`src/rtl/bpu_pkg.sv`:
```
// Shared branch-predictor definitions: counter width, init value and scheduler FSM states.
package bpu_pkg;
    localparam int                 CNT_W       = 2;
    localparam logic [CNT_W-1:0]   CNT_WEAK_NT = 2'b01;

    typedef enum logic {
        INIT = 1'b0,
        RUN  = 1'b1
    } state_t;
endpackage

```
`src/rtl/pht_scheduler_if.sv`:
```
// Request/response and update channels of the pattern history table scheduler.
interface pht_scheduler_if #(
    parameter int IDX_W = 4
);
    logic             flush_i;
    logic             pred_valid_i;
    logic [IDX_W-1:0] pred_idx_i;
    logic             pred_ready_o;
    logic             resp_valid_o;
    logic             resp_taken_o;
    logic             upd_valid_i;
    logic [IDX_W-1:0] upd_idx_i;
    logic             upd_taken_i;
    logic             upd_ready_o;
    logic             init_busy_o;

    modport slave (
        input  flush_i, pred_valid_i, pred_idx_i, upd_valid_i, upd_idx_i, upd_taken_i,
        output pred_ready_o, resp_valid_o, resp_taken_o, upd_ready_o, init_busy_o
    );

    modport master (
        output flush_i, pred_valid_i, pred_idx_i, upd_valid_i, upd_idx_i, upd_taken_i,
        input  pred_ready_o, resp_valid_o, resp_taken_o, upd_ready_o, init_busy_o
    );
endinterface

```
`src/rtl/sat_cnt_next.sv`:
```
// Next value of a 2-bit saturating counter after one resolved branch.
module sat_cnt_next
    import bpu_pkg::*;
(
    input  logic [CNT_W-1:0] cur,
    input  logic             taken,
    output logic [CNT_W-1:0] nxt
);
    always_comb begin
        nxt = cur;
        if (taken) begin
            if (cur != 2'b11) nxt = cur + 2'b01;
        end else begin
            if (cur != 2'b00) nxt = cur - 2'b01;
        end
    end
endmodule

```
`src/rtl/pht_scheduler.sv`:
```
// Pattern history table with one access per cycle, shared between predictions and
// a 2-deep update FIFO, plus an initialisation sweep after reset or flush.
module pht_scheduler
    import bpu_pkg::*;
#(
    parameter int DEPTH = 16,
    parameter int IDX_W = 4
) (
    input  logic            clk,
    input  logic            rstn,
    pht_scheduler_if.slave  bus
);
    state_t           r_state;
    logic [IDX_W-1:0] r_init_ptr;
    logic [CNT_W-1:0] r_table [DEPTH];
    logic [IDX_W-1:0] r_fifo_idx [2];
    logic             r_fifo_tk [2];
    logic             r_wr_ptr;
    logic             r_rd_ptr;
    logic [1:0]       r_count;
    logic             r_resp_valid;
    logic             r_resp_taken;

    logic             w_run;
    logic             w_full;
    logic             w_pred_fire;
    logic             w_upd_fire;
    logic             w_drain;
    logic [IDX_W-1:0] w_head_idx;
    logic [CNT_W-1:0] w_nxt_cnt;

    assign w_run      = (r_state == RUN);
    assign w_full     = (r_count == 2'd2);
    assign w_head_idx = r_fifo_idx[r_rd_ptr];

    // A full FIFO always wins the table port; otherwise predictions take priority.
    assign w_pred_fire = w_run && !w_full && bus.pred_valid_i && !bus.flush_i;
    assign w_upd_fire  = w_run && !w_full && bus.upd_valid_i  && !bus.flush_i;
    assign w_drain     = w_run && !bus.flush_i &&
                         (w_full || (!bus.pred_valid_i && (r_count != 2'd0)));

    assign bus.pred_ready_o = w_run && !w_full;
    assign bus.upd_ready_o  = w_run && !w_full;
    assign bus.init_busy_o  = (r_state == INIT);
    assign bus.resp_valid_o = r_resp_valid;
    assign bus.resp_taken_o = r_resp_taken;

    sat_cnt_next u_sat (
        .cur   (r_table[w_head_idx]),
        .taken (r_fifo_tk[r_rd_ptr]),
        .nxt   (w_nxt_cnt)
    );

    // Table and FIFO payload carry no reset; the sweep defines the table contents.
    always_ff @(posedge clk) begin
        if (r_state == INIT) begin
            r_table[r_init_ptr] <= CNT_WEAK_NT;
        end else if (w_drain) begin
            r_table[w_head_idx] <= w_nxt_cnt;
        end
        if (w_upd_fire) begin
            r_fifo_idx[r_wr_ptr] <= bus.upd_idx_i;
            r_fifo_tk[r_wr_ptr]  <= bus.upd_taken_i;
        end
    end

    always_ff @(posedge clk or negedge rstn) begin
        if (!rstn) begin
            r_state      <= INIT;
            r_init_ptr   <= '0;
            r_wr_ptr     <= 1'b0;
            r_rd_ptr     <= 1'b0;
            r_count      <= 2'd0;
            r_resp_valid <= 1'b0;
            r_resp_taken <= 1'b0;
        end else if (bus.flush_i) begin
            r_state      <= INIT;
            r_init_ptr   <= '0;
            r_wr_ptr     <= 1'b0;
            r_rd_ptr     <= 1'b0;
            r_count      <= 2'd0;
            r_resp_valid <= 1'b0;
            r_resp_taken <= 1'b0;
        end else begin
            r_resp_valid <= w_pred_fire;
            r_resp_taken <= w_pred_fire ? r_table[bus.pred_idx_i][1] : 1'b0;
            case (r_state)
                INIT: begin
                    r_init_ptr <= r_init_ptr + IDX_W'(1);
                    if (r_init_ptr == IDX_W'(DEPTH - 1)) r_state <= RUN;
                end
                RUN: begin
                    if (w_upd_fire) r_wr_ptr <= ~r_wr_ptr;
                    if (w_drain)    r_rd_ptr <= ~r_rd_ptr;
                    case ({w_upd_fire, w_drain})
                        2'b10:   r_count <= r_count + 2'd1;
                        2'b01:   r_count <= r_count - 2'd1;
                        default: r_count <= r_count;
                    endcase
                end
                default: r_state <= INIT;
            endcase
        end
    end
endmodule

```
`src/flat_wrapper.sv`:
```
// flat-port wrapper written by rule: the top's interface ports become plain ports
module pht_scheduler_flat import bpu_pkg::*;
#(
    parameter int DEPTH = 16,
    parameter int IDX_W = 4
)
  (clk, rstn, bus_flush_i, bus_pred_valid_i, bus_pred_idx_i, bus_upd_valid_i, bus_upd_idx_i, bus_upd_taken_i, bus_pred_ready_o, bus_resp_valid_o, bus_resp_taken_o, bus_upd_ready_o, bus_init_busy_o);
  pht_scheduler_if #(.IDX_W(IDX_W)) bus_i ();
  input  logic clk;
  input  logic rstn;
  input wire logic [$bits(bus_i.flush_i)-1:0] bus_flush_i;
  input wire logic [$bits(bus_i.pred_valid_i)-1:0] bus_pred_valid_i;
  input wire logic [$bits(bus_i.pred_idx_i)-1:0] bus_pred_idx_i;
  input wire logic [$bits(bus_i.upd_valid_i)-1:0] bus_upd_valid_i;
  input wire logic [$bits(bus_i.upd_idx_i)-1:0] bus_upd_idx_i;
  input wire logic [$bits(bus_i.upd_taken_i)-1:0] bus_upd_taken_i;
  output wire logic [$bits(bus_i.pred_ready_o)-1:0] bus_pred_ready_o;
  output wire logic [$bits(bus_i.resp_valid_o)-1:0] bus_resp_valid_o;
  output wire logic [$bits(bus_i.resp_taken_o)-1:0] bus_resp_taken_o;
  output wire logic [$bits(bus_i.upd_ready_o)-1:0] bus_upd_ready_o;
  output wire logic [$bits(bus_i.init_busy_o)-1:0] bus_init_busy_o;
  assign bus_i.flush_i = bus_flush_i;
  assign bus_i.pred_valid_i = bus_pred_valid_i;
  assign bus_i.pred_idx_i = bus_pred_idx_i;
  assign bus_i.upd_valid_i = bus_upd_valid_i;
  assign bus_i.upd_idx_i = bus_upd_idx_i;
  assign bus_i.upd_taken_i = bus_upd_taken_i;
  assign bus_pred_ready_o = bus_i.pred_ready_o;
  assign bus_resp_valid_o = bus_i.resp_valid_o;
  assign bus_resp_taken_o = bus_i.resp_taken_o;
  assign bus_upd_ready_o = bus_i.upd_ready_o;
  assign bus_init_busy_o = bus_i.init_busy_o;
  pht_scheduler #(.DEPTH(DEPTH), .IDX_W(IDX_W)) u_core (.clk(clk), .rstn(rstn), .bus(bus_i));
endmodule
```
`config.mk`:
```
export PLATFORM = ihp-sg13g2
export DESIGN_NAME = pht_scheduler_flat
export DESIGN_NICKNAME = d
export VERILOG_FILES = /design/src/rtl/bpu_pkg.sv /design/src/rtl/pht_scheduler_if.sv /design/src/rtl/sat_cnt_next.sv /design/src/rtl/pht_scheduler.sv /design/src/flat_wrapper.sv
export SDC_FILE = /design/constraint.sdc
export NUM_CORES = 1
export LEC_CHECK = 0
export BUFFER_PORTS_ARGS = -buffer_cell sg13g2_buf_4
export CAP_MARGIN = 20
export CORE_MARGIN = 24
export CORE_UTILIZATION = 50
export DETAILED_ROUTE_END_ITERATION = 6
export GPL_ROUTABILITY_DRIVEN = 0
export HOLD_SLACK_MARGIN = 0.02
export MAX_ROUTING_LAYER = Metal4
export PLACE_DENSITY = 0.77
export SYNTH_ARGS = -nofsm -noshare
export SYNTH_HDL_FRONTEND = slang
export SYNTH_SLANG_ARGS = --single-unit
```
`constraint.sdc`:
```
create_clock -name clk -period 4 [get_ports clk]
set_input_delay 0.8 -clock clk [delete_from_list [all_inputs] [get_ports clk]]
set_output_delay 0.8 -clock clk [all_outputs]
set_load 0.01 [all_outputs]
```
Word-level counts from Yosys, hierarchy flattened
Memories as Yosys holds them, arrays and structs flattened.
Cells that the tools add are included.

storage, ports and cells
  bits of input ports = 14
  register bits = 11
  memory bits (writable) = 42
  memories kept = 3
  word-level logic and storage cells = 75

operators by class
  bitwise gates (word level) = 3
  add/subtract/negate cells = 5
  multiplexer cells = 29
  reduce and logical (&&, ||, !) cells = 22
  eq/ne operators = 6

memory list
  memory             words  bits a word  rd ports  clocked after memory_dff  wr ports  line                 RTL
  u_core.r_table     16     2            2         0                         1         pht_scheduler.sv:15  logic [CNT_W-1:0] r_table [DEPTH];
  u_core.r_fifo_idx  2      4            1         0                         1         pht_scheduler.sv:16  logic [IDX_W-1:0] r_fifo_idx [2];
  u_core.r_fifo_tk   2      1            1         0                         1         pht_scheduler.sv:17  logic r_fifo_tk [2];

operators by type and width
  kind                   number
  $mux W1                19
  $mux W2                6
  $mux W4                3
  $reduce_bool A2 Y1     5
  $logic_and A1 B1 Y1    8
  $reduce_and A2 Y1      3
  $add A2 B1 Y2 const B  2
  $add A4 B1 Y4 const B  1
  $eq A2 B2 Y1 const B   2
  $eq A4 B4 Y1 const B   1
  $ne A2 B2 Y1 const B   2
  $pmux W2 S2            1
  $sub A2 B1 Y2 const B  2
  $logic_not A1 Y1       3
  $not A1 Y1             3
  $reduce_bool A3 Y1     1
  $eq A2 B1 Y1 const B   1
  $reduce_or A2 Y1       1
  $logic_or A1 B1 Y1     1

Depth between registers and ports, before layout
  depth in word-level cells = 9
  mapped depth = 10
  depth with buffers taken out = 6

Cells and area by module
A second synthesis with hierarchy kept.

unflattened totals
  cell total of the unflattened synthesis = 248
  area, all modules = 5,285.1 µm²

by module, submodules not included
  module         instances  area each (µm²)  cells each
  pht_scheduler  1          5,230.7          242
  sat_cnt_next   1          54.4             6

Worst setup path before layout
No wires, ideal clock.

  path type = in2reg
  start = input port bus_flush_i
  end = memory u_core.r_table[1][1]
  arrival time = 1.774 ns
  path slack = 2.103 ns
  setup time = 0.123 ns
  stages = 9
  path through = buf_1 > inv_1 > nand4_1 > buf_2 > buf_4 > nor3_1 > a21oi_1 > nor2_1 > mux2_2

between the ends
  word-level cells in the longest chain between the ends = 8
  elaborated cells between the ends (all ways) = 10

RTL lines
  what                                             line                 RTL
  start: declaration                               flat_wrapper.sv:11   input wire logic [$bits(bus_i.flush_i)-1:0] bus_flush_i;
  $logic_not A1 Y1 *                               pht_scheduler.sv:39  assign w_drain = w_run && !bus.flush_i &&
  $logic_and A1 B1 Y1 * (2 in a row)               pht_scheduler.sv:39
  $mux W1 *                                        pht_scheduler.sv:58  end else if (w_drain) begin
  $mux W1 *                                        pht_scheduler.sv:56  if (r_state == INIT) begin
  $mux W1 (implied by the code) *                  pht_scheduler.sv:59  r_table[w_head_idx] <= w_nxt_cnt;
  $reduce_or A2 Y1 (no line)                       n/a
  $mux W2 (no line), or another cell as far along  n/a
  end: declaration                                 pht_scheduler.sv:15

Mark *: on every way between the ends. The rest lies on a longest branch, timed or not.

Worst setup path in the final report
  start = register u_core.r_rd_ptr
  end = memory u_core.r_table[2][0]

between the ends
  word-level cells in the longest chain between the ends = 6
  elaborated cells between the ends (all ways) = 12

RTL lines
  what                                         line                                    RTL
  start: declaration                           pht_scheduler.sv:19                     logic r_rd_ptr;
  start signal: assignment                     pht_scheduler.sv:94                     if (w_drain) r_rd_ptr <= ~r_rd_ptr;
  $mem_v2 Z2 W4                                n/a
  $mem_v2 Z16 W2                               n/a
  $sub A2 B1 Y2, or another cell as far along  sat_cnt_next.sv:14                      if (cur != 2'b00) nxt = cur - 2'b01;
  $mux W2, on equally long branches            sat_cnt_next.sv:14, sat_cnt_next.sv:12
  $mux W2                                      sat_cnt_next.sv:11                      if (taken) begin
  $mux W2 (no line)                            n/a

Parallel ways exist; a longest one is shown, timed or not.

==> summary.txt <==
Global Route Usage Sum - 7.325%
die width - 148.3 um
endpoint of the most critical register-to-register path - u_core.r_table[2][0]
Setup crit start kind - register
largest fanout on the critical path - 8
worst hold start - u_core.r_table[11][0]
Post-CTS Hold Fix Bufs - 0
crit-path max cell delay - 0.33 ns
overall overflow remaining after global route - 0
via total after detailed routing - 1701
worst slack after detailed placement - 1.845 ns
number of nets in the finished design - 300
ratio of cells with drive above 1 in the final layout - 16.72%
TritonCTS clock tree - done
# H-tree levels - 3
post-placement cell count - 275
initial core utilization - 53.33%
wire length per cell after detailed routing - 27.45 um
r2r worst-path depth - 8
count of cell types in the netlist - 29
initial antenna violation count - 0
port bufs - 18
number of filler instances in the final layout - 485
Post-Route WL - 7877 um
violation count after the first detailed-route iteration - 69
number of global-route vias before repair - 1870
GR Layer Usage Metal3 - 8.116%
worst setup slack for register-to-register paths - 1.96 ns
maximum number of pins on one net before global-route repair - 9
boundary pin count - 19
total area of sequential cells - 0.002596 mm^2
type of the setup path with the least slack - register to register
critical-path cell list - mux2_2 > buf_1 > mux4_1 > mux4_1 > a21oi_1 > o21ai_1 > buf_1 > mux2_1
cell type with the largest total area after synthesis - sg13g2_dfrbpq_1
final worst-path setup slack - 1.962 ns
number of buffers created by CTS - 9
mean instance size in the synthesized netlist - 23.08 um^2
CTS-repair resized insts - 0
commonest cells after routing, fill and taps aside - sg13g2_dfrbpq_1, sg13g2_tiehi, sg13g2_mux2_1, sg13g2_buf_4
number of warnings reported in the yosys synthesis log - 1
arrival time at the worst endpoint - 2.16 ns
clock-pin slew on the worst setup and hold paths - 0.05 ns
data required time at the worst endpoint - 4.12 ns
clock tree skew after final layout - 0.008569 ns
most congested layer reported by global routing - Metal2
crit end category - register
commonest non-fill, non-tap cell in the layout - sg13g2_dfrbpq_1
latest clock arrival within the worst-skew pair - 0.24 ns
DP HPWL - 6121 um
total cell area at the placement stage - 0.005492 mm^2
Routed Antenna Nets - 0
FMAX - 0.4906 GHz
slew of the pin with the lowest slew margin - 0.4889 ns
worst hold-check path type - register to register
slowest stage cell, crit path - sg13g2_mux4_1
Seq/Total Area, Yosys - 51.61%
Post-Synthesis Cell Area - 0.005031 mm^2
total setup violations reported at the end of the flow - 0
number of tap instances - 0
Metal3 wirelength from detailed routing - 3303 um
Design Area, Final - 0.005639 mm^2
area of the multi-input gates - 0.002219 mm^2
area growth from synthesis to layout - 12.08%
kind of cell with the highest combined delay on the critical path - multiplexers
number of standard cells in the final layout excluding fillers - 287
flip-flop and latch count after synthesis - 53
final hold viol count - 0
clock net sink count - 53
Worst Hold Slack - 0.3232 ns
worst IR drop on VDD - 1725 uV
hold path cells - 1
average vias per placed instance - 5.927
fin util - 59.77%
number of maximum-capacitance violations - 0
number of search-and-repair iterations in the first detailed-routing pass - 4
power density normalized to cell area - 185.2 mW/mm^2
clock tree root driver cell - sg13g2_buf_4
Post-Route Setup TNS - 0 ns
power consumption - 1.044 mW
final slew viol count - 0
core region area - 0.009435 mm^2
n_diodes - 0
most instantiated flip-flop cell in the synthesis netlist - sg13g2_dfrbpq_1
Metal2 Use GR - 13.62%
floorplan die area - 0.02200 mm^2
post-CTS repair timing setup buffer count - 0
first-pass GRT wire length - 12780 um
Metal2 layer wirelength in the final routing - 4531 um
share of the clock period used by the worst path - 50.95%
Cell Rows - 25
result of the run - completed
clock buffer depth - 2
DIE HEIGHT - 148.3 um
Metal4 layer wire length in the routed design - 42 um
max-fanout violation count - 0
ranking of synthesized cells by area - sg13g2_dfrbpq_1, sg13g2_mux4_1, sg13g2_mux2_1, sg13g2_mux2_2, sg13g2_nor2_1
headroom to the max-slew limit - 80.50%
unrepaired setup endpoints after global routing - false
number of cells produced by synthesis - 218
leak pwr - 265.9 nW
hold worst-path end - u_core.r_table[11][0]
proportion of netlist area held by the largest area contributor - 51.61%
Buf+Inv Stages, Crit Path - 2
origin of the critical flop-to-flop path - u_core.r_rd_ptr
GR Metal4 Demand/Resource - 0%
final routed DRC violation total - 0
minimum period implied by the final worst setup slack - 2.038 ns
sequential cells by signal, indices dropped and copies added (netlist names), 2 cells and up:
| register | flops |
|---|---|
| u_core.r_table | 32 |
| u_core.r_fifo_tk | 2 |
| u_core.r_init_ptr | 4 |
| u_core.r_fifo_idx | 8 |
| u_core.r_count | 2 |
worst max-delay path by stage:
| stage | endpoint | cells past startpoint | slack [ns] | start |
|---|---|---|---|---|
| floorplan | u_core.r_table[1][1] | 9 | 2.10 | bus_flush_i |
| global placement | u_core.r_table[10][1] | 8 | 1.87 | bus_flush_i |
| detailed placement | u_core.r_table[10][1] | 8 | 1.84 | bus_flush_i |
| CTS | u_core.r_table[8][0] | 8 | 1.95 | u_core.r_rd_ptr |
| global route | u_core.r_table[8][0] | 8 | 1.83 | u_core.r_rd_ptr |
| finish | u_core.r_table[2][0] | 8 | 1.96 | u_core.r_rd_ptr |
routing by layer:
metal	share of wire, %	up-vias
Metal3	42	14
Metal2	58	755
Metal4	0.53	0
Metal5	0	-
Metal1	-	932
cell usage after synthesis, types with 5 or more instances:
master           instances
sg13g2_mux2_1           29
sg13g2_nand2_1          12
sg13g2_a21oi_1           5
sg13g2_mux2_2           18
sg13g2_dfrbpq_1         53
sg13g2_nor2_1           18
sg13g2_nand2b_1          5
sg13g2_inv_1             7
sg13g2_mux4_1           15
sg13g2_o21ai_1           6
sg13g2_nor3_1            7
area by class of cell:
| type | instances | area share (%) |
|---|---|---|
| repair buffers | 28 | 5.920 |
| flip-flops and latches | 53 | 46.04 |
| tie cells | 42 | 5.405 |
| clock inverters | 3 | 0.2896 |
| multi-input cells | 145 | 39.35 |
| clock buffers | 9 | 2.317 |
| inverters | 7 | 0.6757 |
cells by family after synthesis:
| logic type | Yosys count | synth area share [%] |
|---|---|---|
| buffers and inverters | 19 | 4.147 |
| XOR/XNOR | 4 | 1.154 |
| multiplexers | 62 | 28.96 |
| AO/OA/AOI/OAI | 17 | 3.424 |
| other | 1 | 0.1443 |
| AND/OR/NAND/NOR | 62 | 10.57 |
| flip-flops | 53 | 51.61 |
where the power goes:
group,total [mW],switching [mW],internal (mW)
registers,0.761,0.0110,0.750
logic,0.0854,0.0353,0.0501
clock network,0.198,0.112,0.0853
total,1.04,0.159,0.885
Power figures use the tool's default switching activity.
